### src/rtl/control_seq_if.sv
// Datapath/memory-port bundle of the multicycle control sequencer.
// The master side is the sequencer; the slave side is the datapath and memory port.
interface control_seq_if;
  logic       Start_i;
  logic [6:0] Opcode_i;
  logic [6:0] Funct7_i;
  logic       Zero_i;
  logic       MemReady_i;
  logic       PCWrite_o;
  logic       IRWrite_o;
  logic       RegWrite_o;
  logic       MemRead_o;
  logic       MemWrite_o;
  logic       MemToReg_o;
  logic       ALUSrc_o;
  logic       IorD_o;
  logic       PCSrc_o;
  logic [1:0] ALUOp_o;
  logic       Busy_o;
  logic       Illegal_o;
  logic       Timeout_o;
  logic [3:0] State_o;

  modport master (
    input  Start_i, Opcode_i, Funct7_i, Zero_i, MemReady_i,
    output PCWrite_o, IRWrite_o, RegWrite_o, MemRead_o, MemWrite_o, MemToReg_o,
           ALUSrc_o, IorD_o, PCSrc_o, ALUOp_o, Busy_o, Illegal_o, Timeout_o, State_o
  );

  modport slave (
    output Start_i, Opcode_i, Funct7_i, Zero_i, MemReady_i,
    input  PCWrite_o, IRWrite_o, RegWrite_o, MemRead_o, MemWrite_o, MemToReg_o,
           ALUSrc_o, IorD_o, PCSrc_o, ALUOp_o, Busy_o, Illegal_o, Timeout_o, State_o
  );
endinterface

### src/rtl/control_seq.sv
// Multicycle control sequencer: fetch/decode/execute/memory/writeback with memory
// wait states, multi-cycle multiply wait, memory timeout and sticky illegal-opcode trap.
module control_seq #(
  parameter int unsigned MUL_LATENCY = 3,
  parameter int unsigned MEM_TIMEOUT = 0
) (
  input logic           clk_i,
  input logic           rst_i,
  control_seq_if.master bus
);

  localparam logic [6:0] OPCODE_OP     = 7'b0110011;
  localparam logic [6:0] OPCODE_IMM    = 7'b0010011;
  localparam logic [6:0] OPCODE_LOAD   = 7'b0000011;
  localparam logic [6:0] OPCODE_STORE  = 7'b0100011;
  localparam logic [6:0] OPCODE_BRANCH = 7'b1100011;
  localparam logic [6:0] FUNCT7_MEXT   = 7'b0000001;

  localparam logic [1:0] ALU_OP_STR = 2'b00;
  localparam logic [1:0] ALU_OP_REG = 2'b10;
  localparam logic [1:0] ALU_OP_IMM = 2'b11;

  localparam bit         MUL_MULTI    = (MUL_LATENCY > 32'd1);
  localparam logic [3:0] MUL_LOAD     = MUL_MULTI ? 4'(MUL_LATENCY - 32'd2) : 4'd0;
  localparam bit         TIMEOUT_EN   = (MEM_TIMEOUT != 32'd0);
  localparam logic [8:0] TIMEOUT_LIM  = 9'(MEM_TIMEOUT);

  typedef enum logic [3:0] {
    S_IDLE   = 4'd0,
    S_FETCH  = 4'd1,
    S_DECODE = 4'd2,
    S_EXEC   = 4'd3,
    S_MULW   = 4'd4,
    S_MEM    = 4'd5,
    S_WB     = 4'd6,
    S_BRANCH = 4'd7,
    S_TRAP   = 4'd8
  } state_t;

  typedef enum logic [2:0] {
    C_NONE   = 3'd0,
    C_OP     = 3'd1,
    C_MUL    = 3'd2,
    C_IMM    = 3'd3,
    C_LOAD   = 3'd4,
    C_STORE  = 3'd5,
    C_BRANCH = 3'd6
  } class_t;

  function automatic class_t decode_class(input logic [6:0] op, input logic [6:0] f7);
    case (op)
      OPCODE_OP:     decode_class = (f7 == FUNCT7_MEXT) ? C_MUL : C_OP;
      OPCODE_IMM:    decode_class = C_IMM;
      OPCODE_LOAD:   decode_class = C_LOAD;
      OPCODE_STORE:  decode_class = C_STORE;
      OPCODE_BRANCH: decode_class = C_BRANCH;
      default:       decode_class = C_NONE;
    endcase
  endfunction

  function automatic logic [1:0] class_alu_op(input class_t cls);
    case (cls)
      C_IMM, C_LOAD: class_alu_op = ALU_OP_IMM;
      C_STORE:       class_alu_op = ALU_OP_STR;
      default:       class_alu_op = ALU_OP_REG;
    endcase
  endfunction

  function automatic logic class_alu_src(input class_t cls);
    case (cls)
      C_IMM, C_LOAD, C_STORE: class_alu_src = 1'b1;
      default:                class_alu_src = 1'b0;
    endcase
  endfunction

  state_t     r_state;
  class_t     r_class;
  logic [3:0] r_mul_cnt;
  logic [7:0] r_wait_cnt;
  logic       r_illegal;
  logic       r_timeout;

  class_t     w_dec_class;
  state_t     w_end_state;
  logic       w_wait_expired;

  logic       w_pc_write;
  logic       w_ir_write;
  logic       w_reg_write;
  logic       w_mem_read;
  logic       w_mem_write;
  logic       w_mem_to_reg;
  logic       w_alu_src;
  logic       w_iord;
  logic       w_pc_src;
  logic [1:0] w_alu_op;

  assign w_dec_class = decode_class(bus.Opcode_i, bus.Funct7_i);
  assign w_end_state = bus.Start_i ? S_FETCH : S_IDLE;

  // Expiry fires on the wait cycle that would bring the counter up to the limit.
  assign w_wait_expired = TIMEOUT_EN && !bus.MemReady_i &&
                          (({1'b0, r_wait_cnt} + 9'd1) == TIMEOUT_LIM);

  // Sequencer state, class register, multiply/wait counters and sticky flags.
  always_ff @(posedge clk_i or posedge rst_i) begin
    if (rst_i) begin
      r_state    <= S_IDLE;
      r_class    <= C_NONE;
      r_mul_cnt  <= 4'd0;
      r_wait_cnt <= 8'd0;
      r_illegal  <= 1'b0;
      r_timeout  <= 1'b0;
    end else begin
      case (r_state)
        S_IDLE: begin
          if (bus.Start_i) begin
            r_state    <= S_FETCH;
            r_wait_cnt <= 8'd0;
          end
        end
        S_FETCH: begin
          if (bus.MemReady_i) begin
            r_state <= S_DECODE;
          end else if (w_wait_expired) begin
            r_state   <= S_TRAP;
            r_timeout <= 1'b1;
          end else begin
            r_wait_cnt <= r_wait_cnt + 8'd1;
          end
        end
        S_DECODE: begin
          r_class <= w_dec_class;
          case (w_dec_class)
            C_BRANCH: r_state <= S_BRANCH;
            C_NONE: begin
              r_state   <= S_TRAP;
              r_illegal <= 1'b1;
            end
            default:  r_state <= S_EXEC;
          endcase
        end
        S_EXEC: begin
          case (r_class)
            C_MUL: begin
              if (MUL_MULTI) begin
                r_state   <= S_MULW;
                r_mul_cnt <= MUL_LOAD;
              end else begin
                r_state <= S_WB;
              end
            end
            C_LOAD, C_STORE: begin
              r_state    <= S_MEM;
              r_wait_cnt <= 8'd0;
            end
            default: r_state <= S_WB;
          endcase
        end
        S_MULW: begin
          if (r_mul_cnt == 4'd0) begin
            r_state <= S_WB;
          end else begin
            r_mul_cnt <= r_mul_cnt - 4'd1;
          end
        end
        S_MEM: begin
          if (bus.MemReady_i) begin
            r_wait_cnt <= 8'd0;
            r_state    <= (r_class == C_LOAD) ? S_WB : w_end_state;
          end else if (w_wait_expired) begin
            r_state   <= S_TRAP;
            r_timeout <= 1'b1;
          end else begin
            r_wait_cnt <= r_wait_cnt + 8'd1;
          end
        end
        S_WB, S_BRANCH: begin
          r_state    <= w_end_state;
          r_wait_cnt <= 8'd0;
        end
        S_TRAP: r_state <= S_TRAP;
        default: r_state <= S_TRAP;
      endcase
    end
  end

  // Mealy strobe decode from state, class register, Zero_i and MemReady_i.
  always_comb begin
    w_pc_write   = 1'b0;
    w_ir_write   = 1'b0;
    w_reg_write  = 1'b0;
    w_mem_read   = 1'b0;
    w_mem_write  = 1'b0;
    w_mem_to_reg = 1'b0;
    w_alu_src    = 1'b0;
    w_iord       = 1'b0;
    w_pc_src     = 1'b0;
    w_alu_op     = 2'b00;
    case (r_state)
      S_FETCH: begin
        w_mem_read = 1'b1;
        w_ir_write = bus.MemReady_i;
        w_pc_write = bus.MemReady_i;
      end
      S_EXEC, S_MULW: begin
        w_alu_op  = class_alu_op(r_class);
        w_alu_src = class_alu_src(r_class);
      end
      S_MEM: begin
        w_iord      = 1'b1;
        w_alu_op    = class_alu_op(r_class);
        w_alu_src   = class_alu_src(r_class);
        w_mem_read  = (r_class == C_LOAD);
        w_mem_write = (r_class == C_STORE);
      end
      S_WB: begin
        w_reg_write  = 1'b1;
        w_mem_to_reg = (r_class == C_LOAD);
      end
      S_BRANCH: begin
        w_alu_op   = ALU_OP_REG;
        w_pc_src   = 1'b1;
        w_pc_write = bus.Zero_i;
      end
      default: begin
        w_alu_op = 2'b00;
      end
    endcase
  end

  assign bus.PCWrite_o  = w_pc_write;
  assign bus.IRWrite_o  = w_ir_write;
  assign bus.RegWrite_o = w_reg_write;
  assign bus.MemRead_o  = w_mem_read;
  assign bus.MemWrite_o = w_mem_write;
  assign bus.MemToReg_o = w_mem_to_reg;
  assign bus.ALUSrc_o   = w_alu_src;
  assign bus.IorD_o     = w_iord;
  assign bus.PCSrc_o    = w_pc_src;
  assign bus.ALUOp_o    = w_alu_op;
  assign bus.Busy_o     = (r_state != S_IDLE) && (r_state != S_TRAP);
  assign bus.Illegal_o  = r_illegal;
  assign bus.Timeout_o  = r_timeout;
  assign bus.State_o    = r_state;

endmodule

### src/flat_wrapper.sv
// flat-port wrapper written by rule: the top's interface ports become plain ports
module control_seq_flat 
#(
  parameter int unsigned MUL_LATENCY = 3,
  parameter int unsigned MEM_TIMEOUT = 0
)
  (clk_i, rst_i, bus_Start_i, bus_Opcode_i, bus_Funct7_i, bus_Zero_i, bus_MemReady_i, bus_PCWrite_o, bus_IRWrite_o, bus_RegWrite_o, bus_MemRead_o, bus_MemWrite_o, bus_MemToReg_o, bus_ALUSrc_o, bus_IorD_o, bus_PCSrc_o, bus_ALUOp_o, bus_Busy_o, bus_Illegal_o, bus_Timeout_o, bus_State_o);
  control_seq_if bus_i ();
  input logic clk_i;
  input logic rst_i;
  input wire logic [$bits(bus_i.Start_i)-1:0] bus_Start_i;
  input wire logic [$bits(bus_i.Opcode_i)-1:0] bus_Opcode_i;
  input wire logic [$bits(bus_i.Funct7_i)-1:0] bus_Funct7_i;
  input wire logic [$bits(bus_i.Zero_i)-1:0] bus_Zero_i;
  input wire logic [$bits(bus_i.MemReady_i)-1:0] bus_MemReady_i;
  output wire logic [$bits(bus_i.PCWrite_o)-1:0] bus_PCWrite_o;
  output wire logic [$bits(bus_i.IRWrite_o)-1:0] bus_IRWrite_o;
  output wire logic [$bits(bus_i.RegWrite_o)-1:0] bus_RegWrite_o;
  output wire logic [$bits(bus_i.MemRead_o)-1:0] bus_MemRead_o;
  output wire logic [$bits(bus_i.MemWrite_o)-1:0] bus_MemWrite_o;
  output wire logic [$bits(bus_i.MemToReg_o)-1:0] bus_MemToReg_o;
  output wire logic [$bits(bus_i.ALUSrc_o)-1:0] bus_ALUSrc_o;
  output wire logic [$bits(bus_i.IorD_o)-1:0] bus_IorD_o;
  output wire logic [$bits(bus_i.PCSrc_o)-1:0] bus_PCSrc_o;
  output wire logic [$bits(bus_i.ALUOp_o)-1:0] bus_ALUOp_o;
  output wire logic [$bits(bus_i.Busy_o)-1:0] bus_Busy_o;
  output wire logic [$bits(bus_i.Illegal_o)-1:0] bus_Illegal_o;
  output wire logic [$bits(bus_i.Timeout_o)-1:0] bus_Timeout_o;
  output wire logic [$bits(bus_i.State_o)-1:0] bus_State_o;
  assign bus_i.Start_i = bus_Start_i;
  assign bus_i.Opcode_i = bus_Opcode_i;
  assign bus_i.Funct7_i = bus_Funct7_i;
  assign bus_i.Zero_i = bus_Zero_i;
  assign bus_i.MemReady_i = bus_MemReady_i;
  assign bus_PCWrite_o = bus_i.PCWrite_o;
  assign bus_IRWrite_o = bus_i.IRWrite_o;
  assign bus_RegWrite_o = bus_i.RegWrite_o;
  assign bus_MemRead_o = bus_i.MemRead_o;
  assign bus_MemWrite_o = bus_i.MemWrite_o;
  assign bus_MemToReg_o = bus_i.MemToReg_o;
  assign bus_ALUSrc_o = bus_i.ALUSrc_o;
  assign bus_IorD_o = bus_i.IorD_o;
  assign bus_PCSrc_o = bus_i.PCSrc_o;
  assign bus_ALUOp_o = bus_i.ALUOp_o;
  assign bus_Busy_o = bus_i.Busy_o;
  assign bus_Illegal_o = bus_i.Illegal_o;
  assign bus_Timeout_o = bus_i.Timeout_o;
  assign bus_State_o = bus_i.State_o;
  control_seq #(.MUL_LATENCY(MUL_LATENCY), .MEM_TIMEOUT(MEM_TIMEOUT)) u_core (.clk_i(clk_i), .rst_i(rst_i), .bus(bus_i));
endmodule
### config.mk
export PLATFORM = asap7
export DESIGN_NAME = control_seq_flat
export DESIGN_NICKNAME = d
export VERILOG_FILES = /design/src/rtl/control_seq_if.sv /design/src/rtl/control_seq.sv /design/src/flat_wrapper.sv
export SDC_FILE = /design/constraint.sdc
export NUM_CORES = 1
export LEC_CHECK = 0
export BUFFER_PORTS_ARGS = -buffer_cell BUFx2_ASAP7_75t_R
export CAP_MARGIN = 15
export CORE_MARGIN = 1
export CORE_UTILIZATION = 57
export CORNER = TC
export CTS_BUF_LIST = BUFx4_ASAP7_75t_R
export DETAILED_ROUTE_END_ITERATION = 7
export PLACE_DENSITY = 0.88
export SLEW_MARGIN = 20
export SYNTH_ARGS = -nofsm -noshare
export SYNTH_HDL_FRONTEND = slang
export SYNTH_SLANG_ARGS = --single-unit
export TNS_END_PERCENT = 100
### constraint.sdc
# times in ps, capacitances in fF
create_clock -name clk_i -period 776 [get_ports clk_i]
set_input_delay 38.8 -clock clk_i [delete_from_list [all_inputs] [get_ports clk_i]]
set_output_delay 38.8 -clock clk_i [all_outputs]
set_load 1 [all_outputs]
-- Yosys cells after proc, flatten, opt, wreduce, memory -nomap -nowiden
Index checks and enable logic that the tools add are counted.
- add/sub/neg operators: 1
- $mul: 0
- div/mod/pow operators: 0
- magnitude comparators: 0
- eq/ne operators: 25
- shift operators: 0
- multiplexer cells: 26
- bitwise operators: 0
- reduce and logical (&&, ||, !) cells: 14
- operators by type and width (kind ; count):
    4-bit two-way mux ; 7
    4-bit one-hot mux with 7 select lines ; 1
    4-bit by 3-bit equality test with 1-bit output, second input constant ; 4
    4-bit one-hot mux with 2 select lines ; 2
    3-bit one-hot mux with 5 select lines ; 1
    7-bit by 6-bit equality test with 1-bit output, second input constant ; 2
    2-bit one-hot mux with 2 select lines ; 3
    2-bit inequality test, second input constant ; 5
    3-bit equality test, second input constant ; 3
    1-bit two-way mux ; 9
    4-bit by 2-bit equality test with 1-bit output, second input constant ; 2
    4-bit zero test ; 2
    7-bit by 1-bit equality test with 1-bit output, second input constant ; 1
    7-bit by 2-bit equality test with 1-bit output, second input constant ; 1
    7-bit by 5-bit equality test with 1-bit output, second input constant ; 1
    7-bit equality test, second input constant ; 1
    3-bit by 2-bit equality test with 1-bit output, second input constant ; 2
    2-bit OR reduction ; 3
    3-bit OR reduction ; 2
    4-bit by 1-bit equality test with 1-bit output, second input constant ; 1
    4-bit inequality test, second input constant ; 1
    1-bit one-hot mux with 2 select lines ; 2
    4-bit AND reduction ; 1
    4-bit nonzero test ; 1
    8 further kinds ; 8
- register bits after elaboration: 12
- latch bits: 0
- bits in writable memories: 0
- ROM bits: 0
- input bits: 19
- output and inout port bits: 18
- word-level logic and storage cells: 70
- memories kept: 0

-- Depth between registers and ports, before layout
Gate-level depths: netlist of run 1.
- depth in word-level cells: 6
- gate-level depth with buffers: 7
- gate-level depth less buffers: 5

-- Worst setup path before layout of run 1
Ideal clock, no wire load.
- kind: register -> register
- start: register u_core.r_state[1] (netlist: u_core.bus.State_o[1])
- end: register u_core.r_state[2] (netlist: u_core.bus.State_o[2])
- library setup time: 18.8 ps
- data arrival time: 237.2 ps
- data required time: 757.2 ps
- path slack: 520.0 ps
- stages on the path, launching flop included: 8
- path buffers: 2
- clock period less this slack: 256.0 ps
- cells stage by stage: DFFASRHQNx1 -> BUFx12f -> INVx8 -> AND4x1 -> BUFx6f -> AND5x1 -> OR5x1 -> OA21x2
- cells in the longest elaborated chain, start to end: 3
- elaborated cells between the ends (all ways): 15
- those cells by class: eq/ne: 11; mux: 1; reduce/logical: 3
- RTL lines (what ; RTL line ; source):
    from (decl) ; control_seq.sv:76 ; state_t r_state;
    from (signal assigned) ; control_seq.sv:170 ; r_state <= (r_class == C_LOAD) ? S_WB : w_end_state;
    from (signal assigned) ; control_seq.sv:179 ; r_state <= w_end_state;
    4-bit by 3-bit equality test with 1-bit output, or another cell as far along ; control_seq.sv:115 ; case (r_state)
    2-bit OR reduction, or another cell as far along ; control_seq.sv:115 ;
    4-bit one-hot mux with 7 select lines or 4-bit AND reduction (tied branches) ; n/a ;
Parallel ways exist; a longest one is shown, timed or not.
A chain may end at the register's enable or synchronous reset.

-- Worst setup path in the final report of run 1
- start: register u_core.r_state[0] (netlist: u_core.bus.State_o[0])
- end: output bus_ALUOp_o[0]
- cells in the longest elaborated chain, start to end: 3
- elaborated cells between the ends (all ways): 6
- those cells by class: eq/ne: 4; mux: 1; reduce/logical: 1
- RTL lines (what ; RTL line ; source):
    4-bit by 2-bit equality test with 1-bit output or 4-bit by 3-bit equality test with 1-bit output (tied branches) ; control_seq.sv:200 ; case (r_state)
    3-bit OR reduction (no source line) ; n/a ;
    2-bit one-hot mux with 2 select lines * ; control_seq.sv:200 ;
    to (decl) ; flat_wrapper.sv:25 ; output wire logic [$bits(bus_i.ALUOp_o)-1:0] bus_ALUOp_o;
Mark *: on every way between the ends. The rest lies on a longest branch, timed or not.

==> flow_summary_export.csv, run 1 <==
group,metric,value,unit
synth,synth.area.top_cells,"DFFASRHQNx1 31%, AND3x1 7.2%, AO21x1 6.6%, NAND2x1 6.0%, OA21x2 5.6%",
detailed_routing,num_vias,1273,
sta,slew-limit-headroom,63.6,%
clock_network,cts.sinks,12,
placed_design,place_congestion,0.505,
detailed_routing,drcViolationCount,0,
clock_network,clk_pin_slew,17,ps
finish,fin_util,74.6,%
synth,synth_cells,123,
setup_path,cp.required,737,ps
finish,fillers,158,
clock_network,cts_setup_buffers,0,
clock_network,tritoncts,"built",
clock_network,cts_hold_buf,0,
grt,grt_pass1_wl,516,µm
synth,ys_warn_count,1,
sta,max_freq,3000,MHz
setup_path,reg2reg_from,"u_core.bus.State_o[1]",
clock_network,root_buffer,"BUFx4",
detailed_routing,drt_first_pass_iters,2,
setup_path,critPathLaunchType,"register",
power,peakVddDrop,0.00243,V
finish,final_cell_mix,"35 x BUFx2, 16 x INVx1, 12 x AND3x1, 12 x DFFASRHQNx1, 12 x TIEHIx1",
finish,drive_gt1_share,36.7,%
sta,finalHoldViolCount,0,
power,p_per_area,4920,nW/µm²
finish,final_common_cell,"BUFx2",
die,die-height,7.06,µm
setup_path,crit_arrival,295,ps
clock_network,htree_levels,1,
placed_design,placed_area,17.8,µm²
sta,setup_viol,0,
detailed_routing,postRouteAntennaNets,0,
grt,grt_max_degree,13,
setup_path,startpoint,"u_core.bus.State_o[0]",
clock_network,clk_path_buf_depth,2,
sta,fin_skew,2.08,ps
sta,rsz0062_at_grt,"no",
setup_path,cp-end-kind,"primary output",
synth,synth_seq_cells,12,
setup_path,critPathMaxFanout,12,
placed_design,dpl.cell_count,198,
die,fp-row-count,18,
finish,antenna_cells,0,
setup_path,rr_endpoint,"u_core.bus.State_o[2]",
placed_design,dp_slack,472,ps
status,status,"completed",
placed_design,port_buffers,35,
synth,synth_top_area_share,31.1,%
die,dieArea,49.9,µm²
setup_path,critPathKind,"register to primary output",
synth,synth_top_flop_cell,"DFFASRHQNx1",
die,start_util,59.9,%
detailed_routing,wl_per_cell,1.50,µm
sta,worst_pin_slew,117,ps
synth,synth_cell_type_count,30,
grt,grt_use_total,7.89,%
die,io_pins,37,
detailed_routing,avgViaCountPerCell,6.30,
detailed_routing,wl,304,µm
clock_network,cts_buffers,3,
finish,final_nets,186,
finish,fin_area,18.2,µm²
sta,setup-tns-final,0,ps
setup_path,r2r_setup_slack,464,ps
synth,ys_seq_area_share,31.1,%
placed_design,dp_hpwl,254,µm
clock_network,clock_latency,48,ps
synth,syn-cell-area,14.6,µm²
grt,grt_pass1_vias,1195,
clock_network,cts_resized,0,
synth,syn_avg_cell_area,0.119,µm²
sta,setup_slack,443,ps
die,core,24.4,µm²
finish,final_cells,202,
setup_path,reg2reg_depth,5,
detailed_routing,drt_iter0_markers,51,
sta,drv_slew,0,
synth,yosys.area.top_type,"DFFASRHQNx1",
die,fp.dieW,7.06,µm
sta,min_period,333,ps
finish,area_growth,24.6,%
synth,async_flop_share,100,%
power,leakagePower,14.7,nW
min_path,hold_path_class,"input port to asynchronous set/reset pin",
job,drv_cap,0,
sta,final.period_utilization,43.0,%
grt,globalRoute.totalOverflow,0,
[where the power goes]
part           switching, mW  internal [mW]
clock network        0.00611        0.00727
logic                 0.0211         0.0216
registers             0.0114         0.0222
total                 0.0386         0.0510
[cell families (layout without fill, tap and decap cells)]
logic type             after synthesis  in the layout  share of synthesized area (%)
AO/OA/AOI/OAI                       29             29                           21.2
buffers and inverters               26             58                           12.5
flip-flops                          12             12                           31.1
AND/OR/NAND/NOR                     54             54                           34.6
other                                2             13                          0.599
[sequential cells by signal (all words and copies together) (netlist names)]
| name | cells |
|---|---|
| u_core.bus.Illegal_o | 1 |
| u_core.bus.State_o | 4 |
| u_core.r_class | 3 |
| u_core.r_mul_cnt | 4 |
[per-stage QoR]
step | hold slack (ps) | total power, mW
floorplan | 42.4 | 0.0699
finish | 10.6 | 0.0896
global placement | 64.0 | 0.0752
CTS | 10.8 | 0.0895
global route | 11.7 | 0.0933
detailed placement | 64.2 | 0.0762
[routing by layer]
layer	GRT usage [%]	routed length [µm]	vias up
M4	3.76	42	12
M5	2.47	7	0
M2	16.3	105	663
M6	0	0	0
M3	16.1	148	100
M7	0	0	-
M1	-	-	498
[how the worst max path moves through the flow]
stage          slack [ps]               endpoint
6_report              443         bus_ALUOp_o[0]
5_1_grt               433           bus_ALUSrc_o
4_1_cts               443         bus_ALUOp_o[0]
3_5_place_dp          472  u_core.bus.State_o[2]
3_3_place_gp          477  u_core.bus.State_o[2]
2_1_floorplan         520  u_core.bus.State_o[2]
[cell usage after synthesis (2+ instances only)]
master / n
DFFASRHQNx1: 12
AND3x1: 12
OAI21x1: 4
AO21x1: 11
BUFx2: 3
INVx1: 16
BUFx4f: 2
AND4x1: 5
OR2x2: 2
AND2x2: 3
OA21x2: 8
NOR2x1: 5
OR4x1: 3
INVx2: 2
NAND2x1: 10
OR3x1: 8
OR5x1: 2
OA211x2: 3
[worst max-delay path: stages (launching register included)]
cell	delay [ps]
DFFASRHQNx1	97
INVx2	31
AND4x1	48
OR3x1	27
OA21x2	23
BUFx2	18
[layout make-up]
cell class / instances / area (µm²) / area share, %
multi-input cells: 83 / 8.15 / 44.8
tie cells: 13 / 0.569 / 3.13
inverters: 19 / 0.962 / 5.29
well taps: 36 / 1.05 / 5.77
clock inverters: 1 / 0.0583 / 0.321
repair buffers: 35 / 2.55 / 14.0
flip-flops and latches: 12 / 4.55 / 25.0
clock buffers: 3 / 0.306 / 1.68
Power figures use the tool's default switching activity.
==> run 2: changes to the inputs <==
--- a/config.mk
+++ b/config.mk
@@ -8,11 +8,11 @@
 export BUFFER_PORTS_ARGS = -buffer_cell BUFx2_ASAP7_75t_R
 export CAP_MARGIN = 15
 export CORE_MARGIN = 1
-export CORE_UTILIZATION = 57
+export CORE_UTILIZATION = 48
 export CORNER = TC
 export CTS_BUF_LIST = BUFx4_ASAP7_75t_R
 export DETAILED_ROUTE_END_ITERATION = 7
-export PLACE_DENSITY = 0.88
+export PLACE_DENSITY = 0.79
 export SLEW_MARGIN = 20
 export SYNTH_ARGS = -nofsm -noshare
 export SYNTH_HDL_FRONTEND = slang
==> constraint.sdc (replaced) <==
# times in ps, capacitances in fF
create_clock -name clk_i -period 295 [get_ports clk_i]
set_input_delay 14.75 -clock clk_i [delete_from_list [all_inputs] [get_ports clk_i]]
set_output_delay 14.75 -clock clk_i [all_outputs]
set_load 1 [all_outputs]
==> run 2 against run 1 <==
Net effect:
- non-clock buffer count rose by 12
- sequential power grew 120%
- global-route usage decreased by 0.45 points
- register-to-register slack lost 430 ps
- clock skew fell by 0.25 ps
- clock power rose to 2.7 times the previous value
- utilization shrank 8.5 points
- first-iteration DRC count shrank 9.8%
- final cell count grew 7.9%
- combinational power increased to 3.5 times the previous value
- final area is 6.9% higher
- critical endpoint is now bus_ALUOp_o[1]
- largest power group unchanged
- highest routed layer unchanged
==> flow_summary_export.csv, run 2 (synthesis results as in run 1) <==
group,metric,value,unit
clock_network,cts_resized,0,
setup_path,r2r_setup_slack,34,ps
grt,grt_use_total,7.44,%
die,die-height,7.52,µm
die,fp-row-count,20,
finish,antenna_cells,0,
sta,finalHoldViolCount,0,
die,core,29.5,µm²
job,drv_cap,0,
detailed_routing,drt_iter0_markers,46,
clock_network,cts.sinks,12,
die,fp.dieW,7.52,µm
detailed_routing,num_vias,1312,
clock_network,clk_path_buf_depth,2,
clock_network,htree_levels,1,
setup_path,cp-end-kind,"primary output",
placed_design,port_buffers,35,
setup_path,rr_endpoint,"u_core.bus.State_o[2]",
grt,globalRoute.totalOverflow,0,
die,dieArea,56.5,µm²
status,status,"completed",
detailed_routing,drcViolationCount,0,
clock_network,tritoncts,"built",
finish,fillers,181,
setup_path,critPathMaxFanout,6,
clock_network,clock_latency,48,ps
sta,max_freq,3490,MHz
finish,final_nets,198,
setup_path,critPathLaunchType,"register",
power,p_per_area,13300,nW/µm²
clock_network,clk_pin_slew,17,ps
placed_design,place_congestion,0.502,
sta,fin_skew,1.83,ps
detailed_routing,wl_per_cell,1.53,µm
sta,min_period,286,ps
detailed_routing,wl,333,µm
setup_path,cp_slowest_cell,"DFFASRHQNx1",
grt,grt_pass1_vias,1302,
setup_path,reg2reg_from,"u_core.bus.State_o[0]",
detailed_routing,postRouteAntennaNets,0,
sta,slew-limit-headroom,68.0,%
sta,setup_viol,0,
setup_path,reg2reg_depth,6,
grt,grt_pass1_wl,562,µm
finish,drive_gt1_share,41.0,%
die,start_util,49.6,%
finish,fin_util,66.0,%
sta,rsz0062_at_grt,"no",
setup_path,critPathKind,"register to primary output",
clock_network,cts_buffers,3,
clock_network,root_buffer,"BUFx4",
detailed_routing,avgViaCountPerCell,6.02,
setup_path,cpPeakStageDelay,80,ps
min_path,hold_path_class,"input port to asynchronous set/reset pin",
power,power,259,µW
finish,final_cells,218,
finish,fin_area,19.4,µm²
die,io_pins,37,
placed_design,placed_area,18.3,µm²
sta,final.period_utilization,97.1,%
detailed_routing,drt_first_pass_iters,2,
power,peakVddDrop,0.00709,V
finish,final_cell_mix,"37 x BUFx2, 16 x INVx1, 12 x AND3x1, 12 x DFFASRHQNx1, 12 x TIEHIx1",
finish,final_common_cell,"BUFx2",
placed_design,dp_hpwl,269,µm
placed_design,dpl.cell_count,206,
sta,drv_slew,0,
setup_path,crit_arrival,272,ps
setup_path,cp_cell_sequence,"BUFx3 > AND4x1 > OR3x1 > AO21x1 > BUFx2",
sta,worst_pin_slew,102,ps
finish,area_growth,33.1,%
power,leakagePower,16.8,nW
setup_path,cp.required,280,ps
grt,grt_max_degree,13,
sta,setup-tns-final,0,ps
## run 2: power by group
part | leakage [nW] | internal, mW | switching (mW) | total [mW]
sequential | 1.89 | 0.0582 | 0.0157 | 0.0739
clock | 0.409 | 0.0191 | 0.0165 | 0.0357
combinational | 14.5 | 0.0732 | 0.0762 | 0.149
## run 2: worst max path at each step
stage	from	end	slack [ps]
global placement	u_core.bus.State_o[0]	u_core.bus.State_o[2]	36
global route	u_core.bus.State_o[2]	bus_ALUOp_o[0]	2
floorplan	u_core.bus.State_o[1]	u_core.bus.State_o[2]	39
CTS	u_core.bus.State_o[2]	bus_ALUOp_o[1]	4
detailed placement	u_core.bus.State_o[0]	u_core.bus.State_o[2]	33
finish	u_core.bus.State_o[2]	bus_ALUOp_o[1]	9
## run 2: what timing repair did
action | CTS | global route
hold endpoints to repair | 13 | 0
pin swaps | 0 | 0
cloned | 0 | 0
endpoints found under the setup margin | 4 | 3
setup buffers | 5 | 1
hold buffers | 2 | 0
## run 2: critical path, delay by kind of cell (launching register included)
family                 cells  cell delay, ps
DFF                        1              80
AOI/OAI and AO/OA          1              24
buffers and inverters      2              52
and+or+nand+nor            2              66
## run 2: cell type report
cell class	count	area (µm²)	share of cell area, %
repair buffers	47	3.69	19.0
multi-input cells	83	8.15	41.9
clock buffers	3	0.306	1.57
inverters	19	0.962	4.95
clock inverters	1	0.0583	0.300
well taps	40	1.17	6.00
tie cells	13	0.569	2.92
flip-flops and latches	12	4.55	23.4
## run 2: stage by stage
| stage | setup slack, ps | hold slack (ps) |
|---|---|---|
| floorplan | 39.0 | 18.4 |
| global placement | 35.8 | 40.9 |
| detailed placement | 32.8 | 41.2 |
| CTS | 3.73 | 4.39 |
| global route | 1.77 | 5.13 |
| finish | 8.63 | 4.04 |
## run 2: routing by layer
| layer | wire length, µm | track usage, % |
|---|---|---|
| M6 | 0 | 0 |
| M5 | 10 | 2.57 |
| M7 | 0 | 0 |
| M2 | 115 | 15.4 |
| M4 | 41 | 2.59 |
| M3 | 166 | 15.6 |
